[src/rtl/ofs_plat_axi_mem_rd_arb2.sv]
// Two-source AXI read-address arbiter with combinational R-channel return routing.
// Source N tags its requests with sink_arid = {N, srcN_arid}. R beats are steered
// back using the tag bit. Each source is limited to MAX_OUTSTANDING open bursts.
// Optional grant statistics: define OFS_PLAT_AXI_MEM_RD_ARB_STATS_EN.
module ofs_plat_axi_mem_rd_arb2 #(
  parameter int unsigned ID_W            = 4,
  parameter int unsigned AR_W            = 64,
  parameter int unsigned R_W             = 514,
  parameter int unsigned MAX_OUTSTANDING = 16
) (
  input  logic            clk,
  input  logic            reset_n,

  input  logic            src0_arvalid,
  output logic            src0_arready,
  input  logic [ID_W-1:0] src0_arid,
  input  logic [AR_W-1:0] src0_ar,
  output logic            src0_rvalid,
  output logic            src0_rlast,
  input  logic            src0_rready,
  output logic [ID_W-1:0] src0_rid,
  output logic [R_W-1:0]  src0_r,

  input  logic            src1_arvalid,
  output logic            src1_arready,
  input  logic [ID_W-1:0] src1_arid,
  input  logic [AR_W-1:0] src1_ar,
  output logic            src1_rvalid,
  output logic            src1_rlast,
  input  logic            src1_rready,
  output logic [ID_W-1:0] src1_rid,
  output logic [R_W-1:0]  src1_r,

  output logic            sink_arvalid,
  input  logic            sink_arready,
  output logic [ID_W:0]   sink_arid,
  output logic [AR_W-1:0] sink_ar,
  input  logic            sink_rvalid,
  input  logic            sink_rlast,
  output logic            sink_rready,
  input  logic [ID_W:0]   sink_rid,
  input  logic [R_W-1:0]  sink_r,

  output logic [31:0]     stat_grants0,
  output logic [31:0]     stat_grants1
);

  localparam int unsigned CNT_W = $clog2(MAX_OUTSTANDING + 1);
  localparam logic [CNT_W-1:0] MAX_CNT = CNT_W'(MAX_OUTSTANDING);

  logic             r_ar_valid;
  logic [ID_W:0]    r_ar_id;
  logic [AR_W-1:0]  r_ar;
  logic             r_last;       // 1 means source 1 was granted last
  logic [CNT_W-1:0] r_out0, r_out1;
  logic [CNT_W-1:0] w_out0_d, w_out1_d;

  logic w_can_load, w_elig0, w_elig1, w_gnt0, w_gnt1, w_hs0, w_hs1;
  logic w_rsel, w_rdone0, w_rdone1;

  // Arbitration: output register can take a new request when empty or draining.
  assign w_can_load   = ~r_ar_valid | sink_arready;
  assign w_elig0      = src0_arvalid & (r_out0 < MAX_CNT);
  assign w_elig1      = src1_arvalid & (r_out1 < MAX_CNT);
  assign w_gnt0       = w_elig0 & (~w_elig1 | r_last);
  assign w_gnt1       = w_elig1 & (~w_elig0 | ~r_last);
  // reset_n gating keeps arready low for the whole reset window.
  assign src0_arready = reset_n & w_can_load & w_gnt0;
  assign src1_arready = reset_n & w_can_load & w_gnt1;
  assign w_hs0        = src0_arvalid & src0_arready;
  assign w_hs1        = src1_arvalid & src1_arready;

  assign sink_arvalid = r_ar_valid;
  assign sink_arid    = r_ar_id;
  assign sink_ar      = r_ar;

  // R channel: pure steering on the tag bit, no storage.
  assign w_rsel      = sink_rid[ID_W];
  assign src0_rvalid = sink_rvalid & ~w_rsel;
  assign src1_rvalid = sink_rvalid & w_rsel;
  assign src0_rid    = sink_rid[ID_W-1:0];
  assign src1_rid    = sink_rid[ID_W-1:0];
  assign src0_r      = sink_r;
  assign src1_r      = sink_r;
  assign src0_rlast  = sink_rlast;
  assign src1_rlast  = sink_rlast;
  assign sink_rready = w_rsel ? src1_rready : src0_rready;
  assign w_rdone0    = sink_rvalid & sink_rready & sink_rlast & ~w_rsel;
  assign w_rdone1    = sink_rvalid & sink_rready & sink_rlast & w_rsel;

  // Sink AR output register: load on grant, otherwise empty once accepted.
  always_ff @(posedge clk or negedge reset_n) begin
    if (!reset_n) begin
      r_ar_valid <= 1'b0;
      r_ar_id    <= '0;
      r_ar       <= '0;
    end else if (w_hs0 | w_hs1) begin
      r_ar_valid <= 1'b1;
      r_ar_id    <= w_hs1 ? {1'b1, src1_arid} : {1'b0, src0_arid};
      r_ar       <= w_hs1 ? src1_ar : src0_ar;
    end else if (sink_arready) begin
      r_ar_valid <= 1'b0;
    end
  end

  // Round-robin pointer moves only on a completed source handshake.
  always_ff @(posedge clk or negedge reset_n) begin
    if (!reset_n) begin
      r_last <= 1'b1;
    end else if (w_hs0) begin
      r_last <= 1'b0;
    end else if (w_hs1) begin
      r_last <= 1'b1;
    end
  end

  // Outstanding-burst next state; a simultaneous issue and completion cancel out.
  always_comb begin
    w_out0_d = r_out0;
    w_out1_d = r_out1;
    if (w_hs0 && !w_rdone0) begin
      w_out0_d = r_out0 + CNT_W'(1);
    end else if (!w_hs0 && w_rdone0 && (r_out0 != '0)) begin
      w_out0_d = r_out0 - CNT_W'(1);
    end
    if (w_hs1 && !w_rdone1) begin
      w_out1_d = r_out1 + CNT_W'(1);
    end else if (!w_hs1 && w_rdone1 && (r_out1 != '0)) begin
      w_out1_d = r_out1 - CNT_W'(1);
    end
  end

  // Outstanding-burst counters.
  always_ff @(posedge clk or negedge reset_n) begin
    if (!reset_n) begin
      r_out0 <= '0;
      r_out1 <= '0;
    end else begin
      r_out0 <= w_out0_d;
      r_out1 <= w_out1_d;
    end
  end

`ifdef OFS_PLAT_AXI_MEM_RD_ARB_STATS_EN
  logic [31:0] r_stat0, r_stat1;

  // Saturating grant counters.
  always_ff @(posedge clk or negedge reset_n) begin
    if (!reset_n) begin
      r_stat0 <= '0;
      r_stat1 <= '0;
    end else begin
      if (w_hs0 && (r_stat0 != 32'hFFFF_FFFF)) r_stat0 <= r_stat0 + 32'd1;
      if (w_hs1 && (r_stat1 != 32'hFFFF_FFFF)) r_stat1 <= r_stat1 + 32'd1;
    end
  end

  assign stat_grants0 = r_stat0;
  assign stat_grants1 = r_stat1;
`else
  assign stat_grants0 = 32'd0;
  assign stat_grants1 = 32'd0;
`endif

endmodule

[config.mk]
export PLATFORM = asap7
export DESIGN_NAME = ofs_plat_axi_mem_rd_arb2
export DESIGN_NICKNAME = d
export VERILOG_FILES = /design/src/rtl/ofs_plat_axi_mem_rd_arb2.sv
export SDC_FILE = /design/constraint.sdc
export NUM_CORES = 1
export LEC_CHECK = 0
export ABC_AREA = 1
export BUFFER_PORTS_ARGS = -buffer_cell BUFx4_ASAP7_75t_R
export CAP_MARGIN = 20
export CORE_AREA = 1 1 61.4 61.6
export CORNER = TC
export DETAILED_ROUTE_END_ITERATION = 10
export DIE_AREA = 0 0 62.4 62.6
export GPL_ROUTABILITY_DRIVEN = 0
export GPL_TIMING_DRIVEN = 0
export HOLD_SLACK_MARGIN = 6.0
export MAX_ROUTING_LAYER = M5
export PLACE_DENSITY_LB_ADDON = 0.12
export REMOVE_ABC_BUFFERS = 1
export SETUP_SLACK_MARGIN = 40.0
export SYNTH_ARGS = -nofsm -noshare
export SYNTH_HDL_FRONTEND = slang
export SYNTH_SLANG_ARGS = --single-unit
export TNS_END_PERCENT = 100
[constraint.sdc]
# times in ps, capacitances in fF
create_clock -name clk -period 653 [get_ports clk]
set_clock_uncertainty 5 [all_clocks]
set_input_delay 97.95 -clock clk [delete_from_list [all_inputs] [get_ports clk]]
set_output_delay 97.95 -clock clk [all_outputs]
set_load 1 [all_outputs]
* Yosys cells after proc, flatten, opt, wreduce, memory -nomap -nowiden
Index checks and enable logic that the tools add are counted.
** Word-level totals
- Word-level logic and storage cells :: 63
- Output and inout bits :: 1177
- Bits in registers :: 81
** Cells by class
- $lt $le $gt $ge :: 2
- Muxes and demuxes :: 11
- Bitwise gates (word level) :: 24
- Add/subtract/negate cells :: 4
- Reduce and logical (&&, ||, !) cells :: 16
** Operators by type and width (count)
- $mux W64 :: 1
- $mux W5 :: 5
- $and A1 B1 Y1 :: 15
- $add A5 B1 Y5 const B :: 2
- $lt A5 B5 Y1 const B :: 2
- $reduce_bool A5 Y1 :: 2
- $sub A5 B1 Y5 const B :: 2
- $reduce_bool A2 Y1 :: 4
- $logic_and A1 B1 Y1 :: 6
- $mux W1 :: 5
- $not A1 Y1 :: 5
- $logic_not A1 Y1 :: 4
- $or A1 B1 Y1 :: 4

* Longest topological paths before layout
Gate-level depths: netlist of run 1.
- Word-level depth :: 12
- Mapped depth :: 10

* Least setup slack after synthesis of run 1
Ideal clock, no wire load.
- Path kind :: input port to flip-flop
- Start :: in sink_arready
- End :: reg r_out0[3]
- Cell stages on the path :: 9
- Setup time :: 18.9 ps
- Path slack :: 294.5 ps
- Data arrival time :: 334.6 ps
- Path through :: OAI21x1 -> NOR2x1 -> NAND3x1 -> MAJx2 -> INVx1 -> FAx1 -> NAND2x1 -> OAI21x1 -> XOR2x2
** On the way
- Word-level cells in the longest chain between the ends :: 8
** Ends and longest elaborated chain
- start: declaration :: line 35 : input logic sink_arready,
- $or A1 B1 Y1 (*) :: line 62 : assign w_can_load = ~r_ar_valid | sink_arready;
- $and A1 B1 Y1 (*) (2 in series) :: line 68 : assign src0_arready = reset_n & w_can_load & w_gnt0;
- $and A1 B1 Y1 (*) :: line 70 : assign w_hs0 = src0_arvalid & src0_arready;
- $logic_not A1 Y1 :: line 123 : end else if (!w_hs0 && w_rdone0 && (r_out0 != '0)) begin
- $logic_and A1 B1 Y1 (2 in series) :: line 123
- $reduce_bool A2 Y1 (no line)
- end signal: assignment :: line 139 : r_out0 <= w_out0_d;
- end: declaration :: line 55 : logic [CNT_W-1:0] r_out0, r_out1;
Every way passes the cells marked *; elsewhere a longest branch is shown, timed or not.
A chain may end at the register's enable or synchronous reset.

* Worst setup path in the final report of run 1
- Start :: in reset_n
- End :: out src0_arready
** On the way
- Word-level cells in the longest chain between the ends :: 2
** Ends and longest elaborated chain
- start: declaration :: line 12 : input logic reset_n,
- $and A1 B1 Y1 (2 in series) :: line 68
- end: declaration :: line 15 : output logic src0_arready,
Every way passes these cells.

==> results of run 1 <==
==> kinds of logic after synthesis <==
family,Yosys count,share of synthesized area (%)
buffers and inverters,1226,59.2
xor gates and xnor gates,7,0.765
DFF,81,20.9
other,2,0.0596
and+or+nand+nor,106,6.68
AOI/OAI and AO/OA,159,11.9
adders and majority gates,4,0.457
==> per-stage QoR <==
step / hold slack, ps / utilization (%) / worst slack [ps] / instances
floorplan: 56.2 / - / -25.9 / 591
global placement: 60.2 / 3.08 / -843 / 1487
detailed placement: 59.2 / 3.21 / -252 / 1506
CTS: 21.1 / 3.38 / 44.6 / 1535
global route: 31.0 / 3.44 / 40.0 / 1547
finish: 36.6 / 3.44 / 98.9 / 1547
==> worst max-delay path, cell delays in order <==
cell and delay [ps]:
BUFx2 17, BUFx6f 24, BUFx24 35, BUFx24 45
OAI21x1 14, BUFx10 28, BUFx6f 21, NOR2x2 14
AND2x6 28, BUFx24 29, BUFx6f 34
==> layout make-up <==
cell class,instances,area (um^2),share of cell area (%)
sequential,81,30.7,24.5
timing repair buffer,264,30.3,24.2
multi-input combinational,278,29.6,23.6
tap,674,19.7,15.7
tie,145,6.34,5.06
inverter,89,3.92,3.13
clock buffer,10,3.89,3.10
clock inverter,6,1.02,0.814
==> path summary, 6_finish.rpt <==
path                         startpoint           end  slack [ps]  depth (start not counted)
setup reg to reg              r_out0[4]     r_out1[3]         135                         13
hold / removal                  reset_n   sink_ar[61]          37                          2
hold reg to reg            sink_arvalid  sink_arvalid          59                          1
setup / recovery                reset_n  src0_arready          99                         11
min in group clk           sink_arready  sink_arvalid          46                          2
max in group asynchronous       reset_n        r_last         429                          5
==> layout by cell type, fill, tap and decap left out, types with 2 or more instances in the layout <==
cell,synthesis,final
BUFx8,0,2
BUFx24,0,11
AO21x1,76,76
NAND3x1,3,3
BUFx2,1134,6
BUFx6f,0,4
AND2x2,9,9
TIEHIx1,1,81
AO22x2,10,20
OAI21x1,12,12
BUFx10,0,8
OR3x1,69,69
FAx1,2,2
BUFx3,3,13
INVx1,88,87
NOR2x2,3,5
TIELOx1,1,64
XOR2x2,7,7
BUFx16f,0,6
BUFx12f,0,2
INVx2,1,2
AOI21x1,3,3
BUFx4,0,220
CKINVDCx5p33,0,2
AO22x1,58,48
NAND2x1,11,11
NOR2x1,8,7
DFFASRHQNx1,81,81
MAJx2,2,2
==> flip-flops by register name, indices dropped and copies added (netlist names) <==
| register | cells |
|---|---|
| r_out0 | 5 |
| r_last | 1 |
| sink_arvalid | 1 |
| sink_ar | 64 |
| r_out1 | 5 |
| sink_arid | 5 |
==> report_power, final <==
part           internal [uW]  switching [uW]
Clock                    140            96.9
Combinational            273             248
Sequential               260            32.2
==> routing by layer <==
metal	vias up	track usage [%]	share of wire [%]
M5	0	46.7	43
M3	3020	10.0	15
M2	4714	7.13	8.0
M1	2252	-	-
M4	2612	33.6	34
M7	-	-	0
M6	0	-	0
==> timing repair <==
item                                    CTS  global route
gates cloned                              3             3
hold buffers                              5             0
resized for setup                         6            15
setup buffers                             5             8
endpoints found under the setup margin   76            23
pin swaps                                 3            14
hold endpoints to repair                  5             0
==> impl_results.md, run 1 <==
* Status: finished, final reports clean
* Cell Pwr Density at 8370 nW/um^2
* Ports at 1841
* Fin area at 125 um^2
* Starting Density at 4.02%
* DR pass1 iterations at 5
* Final setup fails at 0
* WL/cell at 38.4 um
* Share of the synthesized area in the top cell type at 56.4%
* Cell variety after synth at 24
* Peak VDD IR at 0.00185 V
* Slew margin rel. at 57.9%
* GRT Resource Usage Total at 22.8%
* Core area at 3650 um^2
* Reg clk slew, reported paths at 22 ps
* MaxCap Viol Count at 0
* Yosys warnings at 1
* Area Growth Syn to Fin at -14.5%
* Sink Count at 81
* Synth area leaders: BUFx2 (56%), DFFASRHQNx1 (21%), AO22x1 (5.2%)
* WS Path Type: in2out
* Die Ht at 62.6 um
* Gate Count Post-Synth at 1585
* Most common cell in the netlist: BUFx2
* Layout cell share with drive strength beyond 1 at 37.5%
* Number of global-route vias before repair at 8183
* Input/output buffers at 222
* RSZ-0062 raised after global routing: true
* Via-to-Cell Ratio at 8.14
* Synth top cells by count: BUFx2 (1134), INVx1 (88), DFFASRHQNx1 (81)
* Endpoints failing hold at 0
* TritonCTS Buffers at 9
* CTS tree: done
* Min Tclk post-route at 554 ps
* Worst Path Arrival at 451 ps
* Worst Setup Start Kind: input pin
* Setup_tns at 0 ps
* Netlist Area Pre-Place at 147 um^2
* Fmax at 1800 MHz
* Fill cells at 12500
* Die area at 3910 um^2
* Wl on M2 at 4.77 mm
* M3 wire length at 8.96 mm
* CP Capture Type: primary output
* Seq/Total Area, Yosys at 20.9%
* HPWL Detailed at 57.0 mm
* M4 WL post-DR at 20.0 mm
* Overall power at 1050 uW
* First-pass GRT wire length at 61.1 mm
* Post-synth top area cell: BUFx2
* Synth Register Bits at 81
* Post-Route WL at 59.4 mm
* ANT nets after route at 0
* Crit-path max FO at 37
* Insertion delay to the later sink of the worst-skew pair at 66 ps
* CP Data Required Time at 550 ps
* Async SR Flop Fraction at 100%
* Worst-Margin Slew at 135 ps
* # nets final at 1534
* Placed inst area at 117 um^2
* Chip Width at 62.4 um
* Hold WC Path Type: in2async
* Max H-tree Level at 3
* Synthesized area per cell at 0.0925 um^2
* GR Overflow Total at 0
* Final period util at 84.9%
* DRC viols at 0
* LEAKAGE at 0.0910 uW
* Antenna diodes at 0
* Cell row count at 224
* Slew Limit Fails at 0
* Post-synth top flop: DFFASRHQNx1
* Root buf cell: BUFx16f
* Via count at 12600
* DRT iter0 DRCs at 461
* Pin count of the biggest net entering global routing at 38
* Max clock buf depth at 2
(Power assumes the default switching activity.)
==> run 2, diff against run 1 <==
Clock period 653 ps to 560 ps, I/O delays scaled along.
==> impl_results.md, run 2 (synthesis gave the netlist of run 1 again) <==
* Status: finished, final reports clean
* Hold WC Path Type: in2reg
* Insertion delay to the later sink of the worst-skew pair at 64 ps
* Critical path buffers and inverters at 9
* Reg2reg end: r_out1[3]
* Overall power at 1230 uW
* WS Path Type: in2reg
* Worst r2r src: r_out0[4]
* Pre-CTS setup slack at -331 ps
* Reg clk slew, reported paths at 17 ps
* Endpoints failing hold at 0
* DR pass1 iterations at 5
* Final period util at 85.5%
* Hold path depth at 2
* Finished Core Util at 3.46%
* R2r worst-path depth at 13
* DRT iter0 DRCs at 529
* CTS tree: done
* Sink Count at 81
* Maximum single-stage delay on the critical path at 34 ps
* Worst-Margin Slew at 170 ps
* GR Overflow Total at 0
* CP top delay family: buffers and inverters
* Chip Width at 62.4 um
* M3 wire length at 9.27 mm
* Reg2Reg Setup Slack at 83 ps
* Largest register FFs at 64
* Via-to-Cell Ratio at 8.26
* Post-Route WL at 59.5 mm
* Pin count of the biggest net entering global routing at 38
* Number of global-route vias before repair at 8233
* Max layer used: M5
* Setup_tns at 0 ps
* Hold Crit Start: sink_arready
* Worst Path Arrival at 515 ps
* Critical path cell sequence: BUFx10 > BUFx24 > BUFx24 > OAI21x1 > BUFx3 > BUFx12f > BUFx10 > NOR2x2 > BUFx6f > BUFx12f > BUFx16f > NOR2x2 > NOR2x2 > NOR2x1 > XOR2x2
* LEAKAGE at 0.0927 uW
* CP Capture Type: flip-flop
* Final worst slack at 81.3 ps
* Root buf cell: BUFx16f
* Layout cell share with drive strength beyond 1 at 36.7%
* Cell Pwr Density at 9730 nW/um^2
* MaxCap Viol Count at 0
* Most used cell, CP: NOR2x2
* Slew margin rel. at 47.0%
* Antenna diodes at 0
* ANT nets after route at 0
* Input/output buffers at 222
* Via count at 12800
* Starting Density at 4.02%
* Peak VDD IR at 0.00215 V
* Die Ht at 62.6 um
* Ports at 1841
* Slew Limit Fails at 0
* Most common cell after layout, fill and taps aside: BUFx4
* Max H-tree Level at 3
* Max clock buf depth at 2
* HPWL Detailed at 57.0 mm
* Min Tclk post-route at 479 ps
* Crit-path max FO at 21
* RSZ-0062 raised after global routing: false
* Cell row count at 224
* Wl on M2 at 4.81 mm
* WHS at 32.2 ps
* DRC viols at 0
* Hold path endpoint: sink_arvalid
* GRT Resource Usage Total at 22.9%
* TritonCTS Buffers at 9
* WL/cell at 38.3 um
* Area Growth Syn to Fin at -13.9%
* Final setup fails at 0
* Most frequent cells in the layout: BUFx4 (221), INVx1 (87), DFFASRHQNx1 (81), TIEHIx1 (81), AO21x1 (76)
* Worst Setup Start Kind: input pin
* M4 WL post-DR at 19.9 mm
* Core area at 3650 um^2
* First-pass GRT wire length at 61.3 mm
* Die area at 3910 um^2
* Slowest cell on the critical path: XOR2x2
* CP Depth at 15
* Fmax at 2090 MHz
* # nets final at 1538
* CP Data Required Time at 596 ps
-- run 2: cell count changes in the layout (fill, tap and decap cells not counted) --
cell | before | now
BUFx2 | 6 | 2
AO22x2 | 20 | 11
BUFx3 | 13 | 18
BUFx12f | 2 | 4
BUFx16f | 6 | 7
BUFx4f | 1 | 0
BUFx4 | 220 | 221
AO22x1 | 48 | 57
-- run 2: worst max path at each step --
stage                     slack [ps]         start           end
after global routing              41       reset_n   sink_ar[38]
after global placement          -922       reset_n   sink_ar[46]
after CTS                         53     r_out1[4]  src1_arready
after floorplan                 -105  src0_arvalid    sink_ar[0]
final                             81       reset_n     r_out1[3]
after detailed placement        -331       reset_n   sink_ar[45]
-- run 2: worst register-to-register path, stage delays in order (launching register included) --
cell	delay, ps
DFFASRHQNx1	72
NAND2x1	25
OAI21x1	16
BUFx12	31
BUFx12f	39
BUFx10	30
NOR2x2	29
BUFx6f	23
BUFx12f	25
BUFx16f	46
NOR2x2	39
NOR2x2	21
NOR2x1	20
XOR2x2	35
-- run 2: power by group --
| part | leakage, uW | internal, uW | switching, uW |
|---|---|---|---|
| logic | 0.0713 | 323 | 291 |
| clock network | 0.00705 | 163 | 111 |
| registers | 0.0143 | 304 | 36.7 |
-- run 2: per-stage QoR --
stage               cells  area [um^2]
floorplan             591         70.0
global placement     1487          112
detailed placement   1506          117
CTS                  1539          125
global route         1551          126
finish               1551          126
-- run 2: routing by layer --
| metal | track usage (%) | up-vias |
|---|---|---|
| M1 | - | 2260 |
| M2 | 7.27 | 4771 |
| M3 | 10.1 | 3033 |
| M4 | 33.6 | 2752 |
| M5 | 46.7 | 0 |
| M6 | - | 0 |
| M7 | - | - |
-- run 2: cell type report --
type / count / area [um^2]
tie cells: 145 / 6.34
repair buffers: 268 / 31.3
clock inverters: 6 / 1.02
clock buffers: 10 / 3.89
well taps: 674 / 19.7
fillers: 12500 / 3530
multi-input cells: 278 / 29.5
inverters: 89 / 3.92
flip-flops and latches: 81 / 30.7
-- run 2: timing repair --
| action | in CTS | in global routing |
|---|---|---|
| hold endpoints to repair | 30 | 0 |
| hold buffers | 1 | 0 |
| gates cloned | 7 | 1 |
| pin swaps | 4 | 2 |
| resized for setup | 10 | 5 |
| endpoints found under the setup margin | 83 | 15 |
| setup buffers | 9 | 10 |
==> run 3, diff against run 2 <==
Settings changed: CAP_MARGIN 20 to 0, MAX_ROUTING_LAYER M5 to unset, SKIP_LAST_GASP set to 1.
==> impl_results.md, run 3 (synthesis gave the netlist of run 1 again) <==
* Status: finished, final reports clean
* Slowest cell on the critical path: XOR2x2
* Reg clk slew, reported paths at 17 ps
* Die Ht at 62.6 um
* TritonCTS Buffers at 9
* Final period util at 84.8%
* Post-Route WL at 59.0 mm
* CP Data Required Time at 596 ps
* Layout cell share with drive strength beyond 1 at 37.1%
* Max clock buf depth at 2
* DRT iter0 DRCs at 556
* Fmax at 2110 MHz
* Insertion delay to the later sink of the worst-skew pair at 66 ps
* Most frequent cells in the layout: BUFx4 (220), INVx1 (87), DFFASRHQNx1 (81), TIEHIx1 (81), AO21x1 (76)
* Ports at 1841
* Endpoints failing hold at 0
* Input/output buffers at 222
* DR pass1 iterations at 4
* Worst Setup Start Kind: input pin
* Sink Count at 81
* Area occupied by multi-input gates at 29.5 um^2
* Largest register FFs at 64
* Setup_tns at 0 ps
* Via-to-Cell Ratio at 7.25
* Maximum single-stage delay on the critical path at 34 ps
* Slew margin rel. at 48.4%
* MaxCap Viol Count at 0
* HPWL Detailed at 57.0 mm
* Hold WC Path Type: in2reg
* Antenna diodes at 0
* Most common cell after layout, fill and taps aside: BUFx4
* WS Path Type: in2reg
* Fin cells at 1550
* LEAKAGE at 0.0930 uW
* Worst Path Arrival at 511 ps
* WL/cell at 38.1 um
* Core area at 3650 um^2
* Worst-Margin Slew at 165 ps
* GR Overflow Total at 0
* M4 WL post-DR at 17.3 mm
* GRT Resource Usage Total at 17.5%
* Area Growth Syn to Fin at -13.9%
* Fill cells at 12500
* First-pass GRT wire length at 60.6 mm
* Chip Width at 62.4 um
* RSZ-0062 raised after global routing: false
* Critical path cell sequence: BUFx10 > BUFx24 > BUFx24 > OAI21x1 > BUFx3 > BUFx12f > BUFx10 > NOR2x2 > BUFx6f > BUFx12f > BUFx16f > NOR2x2 > NOR2x2 > NOR2x1 > XOR2x2
* Min Tclk post-route at 475 ps
* Peak VDD IR at 0.00214 V
* Number of cells after detailed placement at 1506
* Starting Density at 4.02%
* Cell row count at 224
* Pin count of the biggest net entering global routing at 38
* Slew Limit Fails at 0
* CTS tree: done
* Via count at 11200
* Die area at 3910 um^2
* Number of global-route vias before repair at 8399
* Overall power at 1230 uW
* Finished Core Util at 3.46%
* WHS at 32.1 ps
* Wl on M2 at 2.74 mm
* ANT nets after route at 0
* Root buf cell: BUFx16f
* # nets final at 1537
* Crit-path max FO at 21
* Cell Pwr Density at 9710 nW/um^2
* Final setup fails at 0
* Most used cell, CP: NOR2x2
* Register Area at 30.7 um^2
* Max H-tree Level at 3
* M3 wire length at 3.35 mm
* CP Capture Type: flip-flop
* DRC viols at 0
run 3: cell count changes in the layout (fill, tap and decap cells not counted):
cell / change
AO22x1: -4
AO22x2: +4
BUFx12f: +1
BUFx4: -1
BUFx8: -1
run 3: timing repair:
action / 4_1_cts / 5_1_grt
setup endpoints to repair: 83 / 15
setup buffers: 9 / 10
cloned: 7 / 0
pin swaps: 4 / 5
hold buffers: 1 / 0
gates resized for setup: 10 / 11
hold endpoints to repair: 30 / 0
run 3: per-layer routing:
layer | GRT usage [%] | vias to the layer above | share of wire, %
M7 | 17.1 | - | 12
M6 | 12.5 | 500 | 7.5
M5 | 43.5 | 675 | 41
M4 | 28.9 | 2235 | 29
M3 | 3.15 | 1706 | 5.7
M2 | 4.30 | 3870 | 4.6
M1 | - | 2258 | -
run 3: path summary, 6_finish.rpt:
| path | from | end | slack, ps | cells past startpoint |
|---|---|---|---|---|
| min reg2reg | sink_arvalid | sink_arvalid | 59 | 1 |
| min | sink_arready | sink_arvalid | 32 | 2 |
| max in group asynchronous | reset_n | r_last | 409 | 4 |
| min in group asynchronous | reset_n | sink_ar[13] | 34 | 2 |
| max reg2reg | r_out0[4] | r_out1[3] | 86 | 13 |
| max | reset_n | r_out1[3] | 85 | 15 |
run 3: through the flow:
stage          worst slack (ps)  instance area [um^2]
2_1_floorplan              -105                  70.0
3_3_place_gp               -921                   112
3_5_place_dp               -331                   117
4_1_cts                    53.3                   125
5_1_grt                    40.6                   126
6_report                   85.4                   126
run 3: layout make-up:
| class | count | area share [%] |
|---|---|---|
| Clock inverter | 6 | 0.808 |
| Clock buffer | 10 | 3.08 |
| Timing Repair Buffer | 267 | 24.8 |
| Tap cell | 674 | 15.6 |
| Sequential cell | 81 | 24.3 |
| Tie cell | 145 | 5.02 |
| Multi-Input combinational cell | 278 | 23.4 |
| Inverter | 89 | 3.10 |
run 3: where the power goes:
group,switching (uW),internal [uW]
logic,287,326
registers,37.0,304
clock network,110,163
total,434,793
run 3: worst max-delay path: cells and delay by family:
family	cells	cell delay (ps)
simple gates	4	84
xor+xnor	1	34
compound gates	1	17
buf+inv	9	228
